[src/rtl/serial_addsub.sv]
// ---------------------------------------------------------------------------
// serial_addsub
//
// Bit-serial adder/subtractor. One full-adder slice and one carry flop
// process the operands LSB first, one bit per clock, so a WIDTH-bit result
// takes WIDTH RUN cycles. Subtraction is a + ~b + 1: the B operand is
// inverted at load time and the carry flop is seeded with 1.
//
// Ports
//   clk        rising-edge clock
//   rst        asynchronous, active-high reset
//   start      request; accepted in IDLE or DONE (ignored while busy)
//   mode       0 = add (a+b), 1 = subtract (a-b); sampled with start
//   a, b       WIDTH-bit operands; sampled with start
//   busy       high while a computation is in progress (RUN)
//   done       single-cycle pulse when the result registers are updated
//   sum        WIDTH-bit result, held until the next completion
//   carry_out  add: final carry; subtract: 1 = no borrow (a >= b unsigned)
//   overflow   two's-complement signed overflow of the operation
// ---------------------------------------------------------------------------
module serial_addsub #(
  parameter int WIDTH = 8
) (
  input  logic             clk,
  input  logic             rst,
  input  logic             start,
  input  logic             mode,
  input  logic [WIDTH-1:0] a,
  input  logic [WIDTH-1:0] b,
  output logic             busy,
  output logic             done,
  output logic [WIDTH-1:0] sum,
  output logic             carry_out,
  output logic             overflow
);

  // Bit counter only has to reach WIDTH-1; keep it at least one bit wide.
  localparam int CW = (WIDTH > 1) ? $clog2(WIDTH) : 1;
  localparam logic [CW-1:0] LAST_BIT = CW'(WIDTH - 1);

  localparam logic [1:0] S_IDLE = 2'd0;
  localparam logic [1:0] S_RUN  = 2'd1;
  localparam logic [1:0] S_DONE = 2'd2;

  // Full-adder slice: sum bit.
  function automatic logic fa_sum(input logic x, input logic y, input logic c);
    return x ^ y ^ c;
  endfunction

  // Full-adder slice: carry out (majority of the three inputs).
  function automatic logic fa_carry(input logic x, input logic y, input logic c);
    return (x & y) | (x & c) | (y & c);
  endfunction

  logic [1:0]       state_r;
  logic [1:0]       state_nxt_s;
  logic [WIDTH-1:0] a_sh_r;
  logic [WIDTH-1:0] b_sh_r;
  logic [WIDTH-1:0] acc_r;
  logic [CW-1:0]    cnt_r;
  logic             carry_r;
  logic             busy_r;
  logic             done_r;
  logic [WIDTH-1:0] sum_r;
  logic             cout_r;
  logic             ovf_r;

  logic             bit_s;
  logic             carry_nxt_s;
  logic [WIDTH-1:0] acc_nxt_s;
  logic [WIDTH-1:0] b_load_s;
  logic             last_s;
  logic             accept_s;

  // Datapath: one full-adder slice plus the partial-result shift.
  always_comb begin
    bit_s       = fa_sum(a_sh_r[0], b_sh_r[0], carry_r);
    carry_nxt_s = fa_carry(a_sh_r[0], b_sh_r[0], carry_r);
    // New result bit enters at the MSB; after WIDTH shifts bit 0 is the LSB.
    acc_nxt_s            = acc_r >> 1'b1;
    acc_nxt_s[WIDTH-1]   = bit_s;
    b_load_s    = mode ? ~b : b;
    last_s      = (cnt_r == LAST_BIT);
    // DONE accepts a new request just like IDLE, giving back-to-back operation.
    accept_s    = start & ((state_r == S_IDLE) | (state_r == S_DONE));
  end

  // Next-state logic for the IDLE/RUN/DONE controller.
  always_comb begin
    state_nxt_s = state_r;
    case (state_r)
      S_IDLE: begin
        if (accept_s) begin
          state_nxt_s = S_RUN;
        end else begin
          state_nxt_s = S_IDLE;
        end
      end
      S_RUN: begin
        if (last_s) begin
          state_nxt_s = S_DONE;
        end else begin
          state_nxt_s = S_RUN;
        end
      end
      S_DONE: begin
        if (accept_s) begin
          state_nxt_s = S_RUN;
        end else begin
          state_nxt_s = S_IDLE;
        end
      end
      default: begin
        state_nxt_s = S_IDLE;
      end
    endcase
  end

  // Controller state, operand shifters, carry flop and result registers.
  always_ff @(posedge clk or posedge rst) begin
    if (rst) begin
      state_r <= S_IDLE;
      a_sh_r  <= '0;
      b_sh_r  <= '0;
      acc_r   <= '0;
      cnt_r   <= '0;
      carry_r <= 1'b0;
      busy_r  <= 1'b0;
      done_r  <= 1'b0;
      sum_r   <= '0;
      cout_r  <= 1'b0;
      ovf_r   <= 1'b0;
    end else begin
      state_r <= state_nxt_s;
      case (state_r)
        S_IDLE, S_DONE: begin
          done_r <= 1'b0;
          if (accept_s) begin
            a_sh_r  <= a;
            b_sh_r  <= b_load_s;
            // Carry seed of 1 completes the two's-complement negation of b.
            carry_r <= mode;
            cnt_r   <= '0;
            acc_r   <= '0;
            busy_r  <= 1'b1;
          end else begin
            busy_r  <= 1'b0;
          end
        end
        S_RUN: begin
          a_sh_r  <= a_sh_r >> 1'b1;
          b_sh_r  <= b_sh_r >> 1'b1;
          carry_r <= carry_nxt_s;
          acc_r   <= acc_nxt_s;
          cnt_r   <= cnt_r + CW'(1);
          if (last_s) begin
            busy_r <= 1'b0;
            done_r <= 1'b1;
            sum_r  <= acc_nxt_s;
            cout_r <= carry_nxt_s;
            // On the MSB slice carry_r is the carry into the MSB; signed
            // overflow is that carry differing from the carry out.
            ovf_r  <= carry_r ^ carry_nxt_s;
          end else begin
            busy_r <= 1'b1;
            done_r <= 1'b0;
          end
        end
        default: begin
          busy_r <= 1'b0;
          done_r <= 1'b0;
        end
      endcase
    end
  end

  assign busy      = busy_r;
  assign done      = done_r;
  assign sum       = sum_r;
  assign carry_out = cout_r;
  assign overflow  = ovf_r;

endmodule

[config.mk]
export PLATFORM = ihp-sg13g2
export DESIGN_NAME = serial_addsub
export DESIGN_NICKNAME = d
export VERILOG_FILES = /design/src/rtl/serial_addsub.sv
export SDC_FILE = /design/constraint.sdc
export NUM_CORES = 1
export LEC_CHECK = 0
export CORE_UTILIZATION = 43
export CTS_CLUSTER_DIAMETER = 30
export DETAILED_ROUTE_END_ITERATION = 6
export DONT_BUFFER_PORTS = 1
export PLACE_DENSITY_LB_ADDON = 0.15
export SYNTH_ARGS = -nofsm -noshare
export SYNTH_HDL_FRONTEND = slang
export SYNTH_SLANG_ARGS = --single-unit
export TNS_END_PERCENT = 20
[constraint.sdc]
create_clock -name clk -period 1.3 [get_ports clk]
set_input_delay 0.065 -clock clk [delete_from_list [all_inputs] [get_ports clk]]
set_output_delay 0.065 -clock clk [all_outputs]
set_load 0.05 [all_outputs]
=== Word level (Yosys, flattened, before mapping) ===
Cells that the tools add are included.

* Latch bits: 0
* Memory bits (writable): 0
* Register bits after elaboration: 42
* Memories kept: 0
* Word-level logic and storage cells: 51
* Output and inout bits: 12
* ROM bits: 0
* Input bits: 20

* Add/sub/neg operators: 1
* Reduce and logical (&&, ||, !) cells: 5
* $mul: 0
* Magnitude comparators: 0
* Shifts and indexed selects: 0
* Bitwise operators: 11
* Eq/ne operators: 4
* Multiplexer cells: 19
* Div/mod/pow operators: 0

{| class="wikitable"
|+ Operators with widths
! kind !! count
|-
| 8-bit case mux with 2 select lines || 3
|-
| 8-bit two-way mux || 4
|-
| 8-bit NOT || 1
|-
| 1-bit two-way mux || 6
|-
| 3-bit case mux with 2 select lines || 1
|-
| 1-bit AND || 4
|-
| 1-bit case mux with 2 select lines || 2
|-
| 2-bit case mux with 2 select lines || 1
|-
| 2-bit AND reduction || 2
|-
| 3-bit by 1-bit adder with 3-bit output, second input constant || 1
|-
| 3-bit equality test, second input constant || 1
|-
| 3-bit two-way mux || 1
|-
| 1-bit OR || 3
|-
| 1-bit bitwise XOR || 3
|-
| 2-bit by 1-bit equality test with 1-bit output, second input constant || 1
|-
| 2-bit equality test, second input constant || 1
|-
| 2-bit zero test || 1
|-
| 2-bit two-way mux || 1
|-
| 2-bit by 1-bit inequality test with 1-bit output, second input constant || 1
|-
| 2-bit nonzero test || 1
|-
| 2-bit OR reduction || 1
|}

=== Depth between registers and ports, before layout ===
Gate-level depths: netlist of run 1.

* Word-level depth: 5
* Gate-level depth with buffers: 5
* Depth with buffers taken out: 3

=== Worst setup path before layout of run 1 ===
Ideal clock, no wire load.

* Kind: register to register
* Start: reg state_r[0]
* End: reg cout_r, in the netlist carry_out
* Data required time: 1177 ps
* Data arrival time: 891 ps
* Clock period less this slack: 1015 ps
* Path buffers: 1
* Cell stages (with the launch flop): 5
* Setup time: 123 ps
* Path slack: 285 ps
* Cell sequence: dfrbpq_1 nor2b_2 and2_1 buf_8 mux2_1

* Longest elaborated chain between the ends: 2

{| class="wikitable"
|+ RTL lines
! element !! RTL line !! text
|-
| start: declaration || 55 || <nowiki>logic [1:0] state_r;</nowiki>
|-
| start signal: assignment || 134 || <nowiki>state_r <= state_nxt_s;</nowiki>
|-
| 2-bit by 1-bit equality test with 1-bit output || 135 || <nowiki>case (state_r)</nowiki>
|-
| 2-bit AND reduction (no line) || - ||
|-
| end signal: assignment || 160 || <nowiki>cout_r <= carry_nxt_s;</nowiki>
|-
| end: declaration || 65 || <nowiki>logic cout_r;</nowiki>
|}

No other way between the ends.
A chain may end at the register's enable or synchronous reset.

=== Worst setup path in the final report of run 1 ===
* Start: in b[7]
* End: reg b_sh_r[7]

* Longest elaborated chain between the ends: 4

{| class="wikitable"
|+ RTL lines
! element !! RTL line !! text
|-
| start: declaration || 29 || <nowiki>input logic [WIDTH-1:0] b,</nowiki>
|-
| 8-bit NOT || 82 || <nowiki>b_load_s = mode ? ~b : b;</nowiki>
|-
| 8-bit two-way mux (*) || 82 ||
|-
| 8-bit two-way mux (*) || 138 || <nowiki>if (accept_s) begin</nowiki>
|-
| 8-bit case mux with 2 select lines (*) || 135 ||
|-
| end signal: assignment || 140 || <nowiki>b_sh_r <= b_load_s;</nowiki>
|-
| end signal: assignment || 152 || <nowiki>b_sh_r <= b_sh_r >> 1'b1;</nowiki>
|-
| end: declaration || 58 || <nowiki>logic [WIDTH-1:0] b_sh_r;</nowiki>
|}

Mark *: on every way between the ends. The rest lies on a longest branch, timed or not. The select of a mux whose other input is x is not followed.

==> flow_metrics.py, run 1 <==
metrics = {
    "synthesis": {
        "ys_seq_area_share_pct": 59.3,
        "synthDominantCellAreaShare_pct": 59.3,
        "synthXorXnorAreaFrac_pct": 4.51,
        "synth_comb_area_leader": "compound AO/OA/AOI/OAI gates",
        "synth-seq-cells": 39,
        "synth.area.mux_share_pct": 6.19,
        "syn_area_mm2": 0.00322,
        "yosys.area_share.simple_pct": 8.05,
        "synth_cells": 161,
        "yosysWarnings": 1,
        "synth_area_leader_cell": "dfrbpq_1",
        "synth_cell_types": 25,
        "avgSynthCellArea_um2": 20.0,
        "synth_nets": 181,
        "synth.area.top_cells": "dfrbpq_1 (59%), o21ai_1 (7.3%), mux2_1 (6.2%), a22oi_1 (4.7%), buf_8 (3.7%)",
        "synth_compound_area_share_pct": 13.6,
    },
    "worst_setup_path": {
        "reg2reg_setup_slack_ns": 0.12,
        "path_max_fanout": 1,
        "path_common_cell": "dlygate4sd3_1",
        "arrival_ns": 1.38,
        "path_cells": "dlygate4sd3_1 > xnor2_1 > dlygate4sd3_1 > o21ai_1 > dlygate4sd3_1",
        "crit-reg2reg-launch": "done",
        "cp-end-kind": "flop",
        "worstReg2RegEnd": "b_sh_r[7]",
        "crit_family": "buffers and inverters",
        "crit_buf_inv": 3,
        "worst-setup-path-type": "input port to flop",
        "start_kind": "input port",
        "critical_path.max_stage_delay_ns": 0.39,
        "slowest_stage": "dlygate4sd3_1",
        "ff2ff_path_depth": 5,
        "cp.required_ns": 1.41,
    },
    "power_and_ir_drop": {
        "intPower_mw": 3.06,
        "seqPwrFrac_pct": 65.4,
        "peakVddDrop_uv": 5380,
        "p_clk_share_pct": 12.1,
        "p_leak_nw": 246,
        "p_switching_mw": 1.24,
        "power_density_mw_per_mm2": 1210,
        "netSwitchingFraction_pct": 28.8,
        "combPwrFrac_pct": 22.6,
    },
    "final_layout": {
        "drive_above_1_share_pct": 7.29,
        "utilization_pct": 49.5,
        "syn2layout_area_growth_pct": 9.80,
        "multi_input_area_mm2": 0.00104,
        "nets": 213,
        "seq_area_mm2": 0.00191,
        "fill_cells": 397,
        "final_common_cell": "dfrbpq_1",
        "diodes": 0,
        "final_cell_mix": "dfrbpq_1 (39), o21ai_1 (26), inv_1 (20), buf_1 (16), a22oi_1 (14)",
    },
    "global_routing": {
        "grt_pass1_wl_mm": 8.29,
        "grt_max_degree": 10,
        "grt_pass1_vias": 1376,
        "grtUsageTotal_pct": 5.20,
        "grt_overflow_total": 0,
        "antenna_found_initial": 0,
    },
    "placed_design": {
        "dpl.hpwl_mm": 3.81,
        "port_buffers": 0,
        "globalplace.congestion": 0.510,
    },
    "route": {
        "wl_per_cell_um": 26.8,
        "avgViaCountPerCell": 6.41,
        "drtAntennaViolNets": 0,
        "drt_iter0_drc": 67,
        "dr.pass1.iters": 4,
        "drcViolationCount": 0,
        "wl_mm": 5.15,
        "route.vias.total": 1230,
    },
    "worst_hold_path": {
        "hp-class": "input port to flop",
        "hold_depth": 3,
        "min_from": "b[2]",
        "hold-path-endpoint": "b_sh_r[2]",
    },
    "floorplanning": {
        "rows": 22,
        "tap_cells": 0,
        "chipWidth_um": 122,
        "core-area_mm2": 0.00715,
        "die_h_um": 122,
        "die_area_mm2": 0.0148,
        "ioPinCount": 32,
        "start_util_pct": 45.1,
    },
    "sta": {
        "tightest_slew_ns": 0.240,
        "final.period_utilization_pct": 97.8,
        "totalNegativeSetupSlack_ns": 0,
        "slew_headroom_pct": 90.4,
        "final.setup_skew_ns": 0.00373,
        "rsz0062_at_grt": "false",
        "fmax_ghz": 0.787,
        "min_period_ns": 1.27,
        "drv_fanout": 0,
        "hold_viol": 0,
        "drv_slew": 0,
        "setup_violations": 0,
    },
    "clock_network": {
        "cts_root_buf": "buf_4",
        "cts.sinks": 39,
        "cts_buffer_depth": 2,
        "clk_pin_slew_ns": 0.04,
        "clk_latency_ns": 0.22,
        "cts_tree": "built",
        "cts_htree_levels": 3,
        "cts_resized": 0,
        "cts_inserted_buffers": 9,
    },
    "outcome": {
        "status": "finished, final reports clean",
    },
    "run": {
        "drv_cap": 0,
    },
}
==> through the flow <==
stage	total power, mW	hold slack (ns)	area (um^2)	instances	setup slack [ns]
4_1_cts	4.32	0.0239	3540	192	0.0666
3_3_place_gp	3.74	0.167	3190	169	0.327
3_5_place_dp	3.76	0.175	3190	169	0.281
5_1_grt	4.52	0.0357	3540	192	0.0187
6_report	4.29	0.0386	3540	192	0.0291
2_1_floorplan	3.64	0.161	3220	161	0.285
==> power groups by stage <==
stage                     clock, mW  combinational (mW)  sequential [mW]
final                         0.517               0.969             2.81
after global routing          0.572                1.09             2.86
after CTS                     0.531               0.968             2.82
after detailed placement          0               0.924             2.84
after global placement            0               0.913             2.83
after floorplan                   0               0.851             2.79
==> layout make-up <==
| cell class | instances | area share, % |
|---|---|---|
| clock inverter | 1 | 0.154 |
| multi-input combinational | 93 | 29.4 |
| inverter | 19 | 2.92 |
| clock buffer | 9 | 3.69 |
| sequential | 39 | 54.0 |
| timing repair buffer | 31 | 9.79 |
==> registers in the layout (all words and copies together), names as in the netlist <==
| register | count |
|---|---|
| a_sh_r | 8 |
| acc_r | 7 |
| b_sh_r | 8 |
| carry_out | 1 |
| carry_r | 1 |
| cnt_r | 3 |
| done | 1 |
| overflow | 1 |
| state_r | 1 |
| sum | 8 |
==> what timing repair did <==
action	4_1_cts	5_1_grt
hold buffers	13	0
setup buffers	0	0
endpoints found under the hold margin	11	0
==> Yosys cell counts <==
cell type   n
a21o_1      1
a21oi_1     4
a22oi_1    14
and2_1      1
and3_1      2
buf_1       1
buf_2       3
buf_4       1
buf_8       5
dfrbpq_1   39
inv_1      19
mux2_1     11
nand2_1     6
nand2_2     1
nand2b_1    2
nand2b_2    1
nand3_1     7
nand3b_1    1
nor2_1      2
nor2b_1     1
nor2b_2     1
o21ai_1    26
or3_1       2
xnor2_1     3
xor2_1      7
==> metal layers <==
| metal | GRT usage (%) | share of wire, % | wire length (um) | vias to the layer above |
|---|---|---|---|---|
| Metal1 | - | - | - | 644 |
| Metal2 | 12.3 | 50 | 2570 | 574 |
| Metal3 | 8.75 | 48 | 2470 | 12 |
| Metal4 | 0.129 | 2.1 | 106 | 0 |
| Metal5 | 0 | 0 | 0 | - |
==> how the worst max path moves through the flow <==
stage / startpoint / end / slack, ns / depth (start not counted)
finish: b[7] / b_sh_r[7] / 0.03 / 5
global route: b[7] / b_sh_r[7] / 0.02 / 5
CTS: b[7] / b_sh_r[7] / 0.07 / 5
detailed placement: state_r[0] / sum[3] / 0.28 / 4
global placement: state_r[0] / sum[4] / 0.33 / 4
floorplan: state_r[0] / carry_out / 0.29 / 4
==> worst min-delay path: cells and delay by family <==
family | cells | cell delay [ns]
AOI/OAI and AO/OA | 2 | 0.11
xor gates and xnor gates | 1 | 0.05
==> cells by family after synthesis <==
family | count (synthesis)
AO/OA/AOI/OAI | 45
AND/OR/NAND/NOR | 27
multiplexers | 11
XOR/XNOR | 10
buffers and inverters | 29
flip-flops | 39
(Power assumes the default switching activity.)
==> run 2, diff against run 1 <==
- SETUP_SLACK_MARGIN: unset -> 0.05
==> flow_metrics.py, run 2 (synthesis gave the netlist of run 1 again) <==
metrics = {
    "outcome": {
        "status": "finished, final reports clean",
    },
    "worst_setup_path": {
        "worst-setup-path-type": "flop to flop",
        "path_max_fanout": 8,
        "crit_buf_inv": 1,
        "ff2ff_path_depth": 4,
        "critical_path.max_stage_delay_ns": 0.21,
        "arrival_ns": 1.12,
        "cp-startpoint": "state_r[0]",
        "cp-end-kind": "flop",
        "start_kind": "flop",
        "crit_end": "sum[2]",
        "worstReg2RegEnd": "sum[2]",
        "cp.depth": 4,
        "path_cells": "nor2b_2 > and2_1 > buf_2 > mux2_1",
        "crit-reg2reg-launch": "state_r[0]",
        "reg2reg_setup_slack_ns": 0.28,
        "slowest_stage": "dfrbpq_1",
        "crit_family": "simple AND/OR/NAND/NOR gates",
        "cp.required_ns": 1.40,
    },
    "global_routing": {
        "grt_pass1_vias": 1376,
        "grt_overflow_total": 0,
        "grt_pass1_wl_mm": 8.29,
        "antenna_found_initial": 0,
        "grt_max_degree": 10,
        "grtUsageTotal_pct": 5.20,
    },
    "clock_network": {
        "clk_latency_ns": 0.22,
        "cts_buffer_depth": 2,
        "cts_resized": 0,
        "cts_htree_levels": 3,
        "cts.sinks": 39,
        "clk_pin_slew_ns": 0.04,
        "cts_root_buf": "buf_4",
        "cts_tree": "built",
        "cts_inserted_buffers": 9,
        "cts_setup_buffers": 0,
    },
    "final_layout": {
        "syn2layout_area_growth_pct": 9.29,
        "diodes": 0,
        "final_cell_mix": "dfrbpq_1 (39), o21ai_1 (26), inv_1 (20), buf_1 (16), a22oi_1 (14)",
        "nets": 212,
        "utilization_pct": 49.3,
        "fill_cells": 398,
        "drive_above_1_share_pct": 7.33,
        "seq_area_mm2": 0.00191,
        "multi_input_area_mm2": 0.00104,
        "final_common_cell": "dfrbpq_1",
    },
    "placed_design": {
        "globalplace.congestion": 0.510,
        "port_buffers": 0,
        "dpl.hpwl_mm": 3.81,
        "pre_cts_slack_ns": 0.281,
    },
    "worst_hold_path": {
        "hp-class": "input port to flop",
    },
    "route": {
        "wl_per_cell_um": 26.8,
        "wirelength_metal2_mm": 2.54,
        "drtAntennaViolNets": 0,
        "wl_metal3_mm": 2.47,
        "avgViaCountPerCell": 6.37,
        "wl_metal4_um": 106,
        "drt_iter0_drc": 70,
        "wl_mm": 5.12,
        "route.vias.total": 1217,
        "drcViolationCount": 0,
        "dr.pass1.iters": 4,
    },
    "sta": {
        "tightest_slew_ns": 0.240,
        "final.setup_skew_ns": 0.00373,
        "min_period_ns": 1.02,
        "hold_viol": 0,
        "drv_slew": 0,
        "worst_slack_ns": 0.278,
        "fmax_ghz": 0.979,
        "final.period_utilization_pct": 78.6,
        "slew_headroom_pct": 90.4,
        "totalNegativeSetupSlack_ns": 0,
        "rsz0062_at_grt": "false",
        "drv_fanout": 0,
        "setup_violations": 0,
    },
    "floorplanning": {
        "ioPinCount": 32,
        "core-area_mm2": 0.00715,
        "chipWidth_um": 122,
        "start_util_pct": 45.1,
        "die_area_mm2": 0.0148,
        "tap_cells": 0,
        "die_h_um": 122,
        "rows": 22,
    },
    "power_and_ir_drop": {
        "power_density_mw_per_mm2": 1220,
        "peakVddDrop_uv": 5380,
        "p_leak_nw": 246,
    },
    "run": {
        "drv_cap": 0,
    },
}
run 2: cell count changes in the layout (fill, tap and decap cells not counted), sizes merged:
cell	delta
dlygate4sd3	-1
run 2: power breakdown:
| group | switching, mW | internal, mW | total, mW |
|---|---|---|---|
| sequential | 0.448 | 2.36 | 2.81 |
| combinational | 0.525 | 0.435 | 0.960 |
| clock | 0.261 | 0.256 | 0.517 |
run 2: worst min-delay path by stage:
stage	cells past startpoint	end	start
5_1_grt	3	b_sh_r[3]	b[3]
3_3_place_gp	2	a_sh_r[7]	a[7]
3_5_place_dp	2	a_sh_r[7]	a[7]
4_1_cts	3	b_sh_r[3]	b[3]
2_1_floorplan	2	a_sh_r[7]	a[7]
6_report	3	b_sh_r[2]	b[2]
run 2: final cells by class:
class / instances / area share [%]
clock buffers: 9 / 3.71
clock inverters: 1 / 0.155
inverters: 19 / 2.94
multi-input cells: 93 / 29.6
flip-flops and latches: 39 / 54.3
repair buffers: 30 / 9.38
run 2: per-stage QoR:
stage | std cells | total power, mW | hold WS (ns) | instance area (um^2)
detailed placement | 169 | 3.76 | 0.175 | 3190
floorplan | 161 | 3.64 | 0.161 | 3220
CTS | 192 | 4.32 | 0.0239 | 3540
global placement | 169 | 3.74 | 0.167 | 3190
global route | 191 | 4.52 | 0.0357 | 3520
finish | 191 | 4.28 | 0.0383 | 3520
run 2: worst min-delay path, delay by kind of cell:
| family | cells | cell delay [ns] |
|---|---|---|
| AO/OA/AOI/OAI | 2 | 0.11 |
| XOR/XNOR | 1 | 0.05 |
run 2: what timing repair did:
action | in CTS | in global routing
endpoints found under the setup margin | 0 | 1
hold endpoints to repair | 11 | 0
hold buffers | 13 | 0
run 2: per-layer routing:
layer,GRT usage [%],part of all wire [%]
Metal5,0,0
Metal4,0.129,2.1
Metal3,8.75,48
Metal2,12.3,50
==> run 3, diff against run 2 <==
- clock period: 1.3 -> 1 ns (I/O delays scaled with it)
==> flow_metrics.py, run 3 (synthesis gave the netlist of run 1 again) <==
metrics = {
    "outcome": {
        "status": "finished, final reports clean",
    },
    "worst_setup_path": {
        "crit_end": "b_sh_r[0]",
        "arrival_ns": 1.01,
        "worstReg2RegEnd": "b_sh_r[0]",
        "reg2reg_setup_slack_ns": 0.1,
        "cp.required_ns": 1.10,
        "crit-reg2reg-launch": "state_r[0]",
        "ff2ff_path_depth": 5,
        "cp-end-kind": "flop",
        "cp-startpoint": "state_r[0]",
        "path_max_fanout": 8,
        "start_kind": "flop",
        "worst-setup-path-type": "flop to flop",
    },
    "route": {
        "dr.pass1.iters": 2,
        "wl_per_cell_um": 25.8,
        "wl_mm": 5.45,
        "avgViaCountPerCell": 6.17,
        "route.vias.total": 1301,
        "drt_iter0_drc": 78,
        "wl_metal4_um": 86,
        "drtAntennaViolNets": 0,
        "drcViolationCount": 0,
        "wirelength_metal2_mm": 2.86,
        "wl_metal3_mm": 2.51,
    },
    "power_and_ir_drop": {
        "seqPwrFrac_pct": 56.4,
        "p_total_mw": 5.89,
        "peakVddDrop_uv": 7770,
        "power_density_mw_per_mm2": 1590,
        "combPwrFrac_pct": 30.8,
        "netSwitchingFraction_pct": 28.8,
        "p_clk_share_pct": 12.8,
        "intPower_mw": 4.20,
        "p_leak_nw": 233,
        "p_switching_mw": 1.70,
    },
    "global_routing": {
        "grt_max_degree": 9,
        "antenna_found_initial": 0,
        "grt_pass1_vias": 1364,
        "grt_overflow_total": 0,
        "grtUsageTotal_pct": 5.39,
        "grt_pass1_wl_mm": 8.51,
    },
    "clock_network": {
        "cts.sinks": 39,
        "clk_pin_slew_ns": 0.04,
        "cts_buffer_depth": 2,
        "clk_latency_ns": 0.22,
        "cts_root_buf": "buf_4",
        "cts_tree": "built",
        "cts_inserted_buffers": 9,
        "cts_htree_levels": 3,
    },
    "worst_hold_path": {
        "hp-class": "input port to flop",
        "min_from": "start",
    },
    "placed_design": {
        "dpl-instance-area_mm2": 0.00334,
        "port_buffers": 0,
        "dpl.cell_count": 183,
        "dpl.hpwl_mm": 4.01,
        "pre_cts_slack_ns": 0.0519,
        "globalplace.congestion": 0.509,
    },
    "floorplanning": {
        "tap_cells": 0,
        "rows": 22,
        "core-area_mm2": 0.00715,
        "chipWidth_um": 122,
        "die_h_um": 122,
        "start_util_pct": 45.1,
        "die_area_mm2": 0.0148,
        "ioPinCount": 32,
    },
    "sta": {
        "min_period_ns": 0.904,
        "drv_slew": 0,
        "tightest_slew_ns": 0.326,
        "totalNegativeSetupSlack_ns": 0,
        "rsz0062_at_grt": "true",
        "worst_slack_ns": 0.0957,
        "hold_viol": 0,
        "drv_fanout": 0,
        "setup_violations": 0,
        "hold_ws_ns": 0.0196,
        "final.setup_skew_ns": 0.00653,
        "final.period_utilization_pct": 90.4,
        "slew_headroom_pct": 87.0,
        "fmax_ghz": 1.11,
    },
    "final_layout": {
        "final_common_cell": "dfrbpq_1",
        "final_cell_mix": "dfrbpq_1 (38), buf_1 (32), o21ai_1 (26), inv_1 (20), a22oi_1 (14)",
        "fill_cells": 413,
        "instances_no_fill": 211,
        "syn2layout_area_growth_pct": 15.3,
        "nets": 226,
        "utilization_pct": 52.0,
        "diodes": 0,
        "fin_area_mm2": 0.00372,
        "drive_above_1_share_pct": 10.4,
    },
    "run": {
        "drv_cap": 0,
    },
}
## run 3: worst min path at each step
| stage | depth (start not counted) | to | slack (ns) |
|---|---|---|---|
| after floorplan | 2 | a_sh_r[7] | 0.15 |
| after global placement | 2 | a_sh_r[7] | 0.16 |
| after detailed placement | 2 | a_sh_r[7] | 0.16 |
| after CTS | 3 | b_sh_r[1] | 0.01 |
| after global routing | 3 | b_sh_r[2] | 0.009 |
| final | 3 | acc_r[1] | 0.02 |
## run 3: layout make-up
class                   count  area [um^2]  share of cell area [%]
inverters                  19          103                    2.78
flip-flops and latches     39         1910                    51.5
clock inverters             1         5.44                   0.146
clock buffers              15          174                    4.69
multi-input cells          93         1050                    28.2
repair buffers             44          474                    12.7
## run 3: critical path: stages (launching register included)
cell and delay [ns]:
dfrbpq_2 0.21, nor2b_2 0.11, buf_1 0.14, buf_2 0.16, a22oi_1 0.11, o21ai_1 0.05
## run 3: layer usage
layer	vias up	track usage, %	part of all wire, %
Metal2	603	12.9	52
Metal4	0	0.322	1.6
Metal5	-	0	0
Metal3	20	8.87	46
Metal1	678	-	-
## run 3: power by group through the flow
stage	Combinational, mW	Sequential (mW)	Clock [mW]
floorplan	1.11	3.63	0
global placement	1.72	3.33	0
detailed placement	1.74	3.35	0
CTS	1.78	3.33	0.777
global route	1.99	3.39	0.839
finish	1.81	3.32	0.756
## run 3: repair_timing
| action | in CTS | in global routing |
|---|---|---|
| hold endpoints to repair | 10 | 0 |
| setup buffers | 0 | 2 |
| gates cloned | 0 | 0 |
| setup endpoints to repair | 3 | 22 |
| resized for setup | 1 | 3 |
| hold buffers | 10 | 0 |
| pin swaps | 0 | 1 |
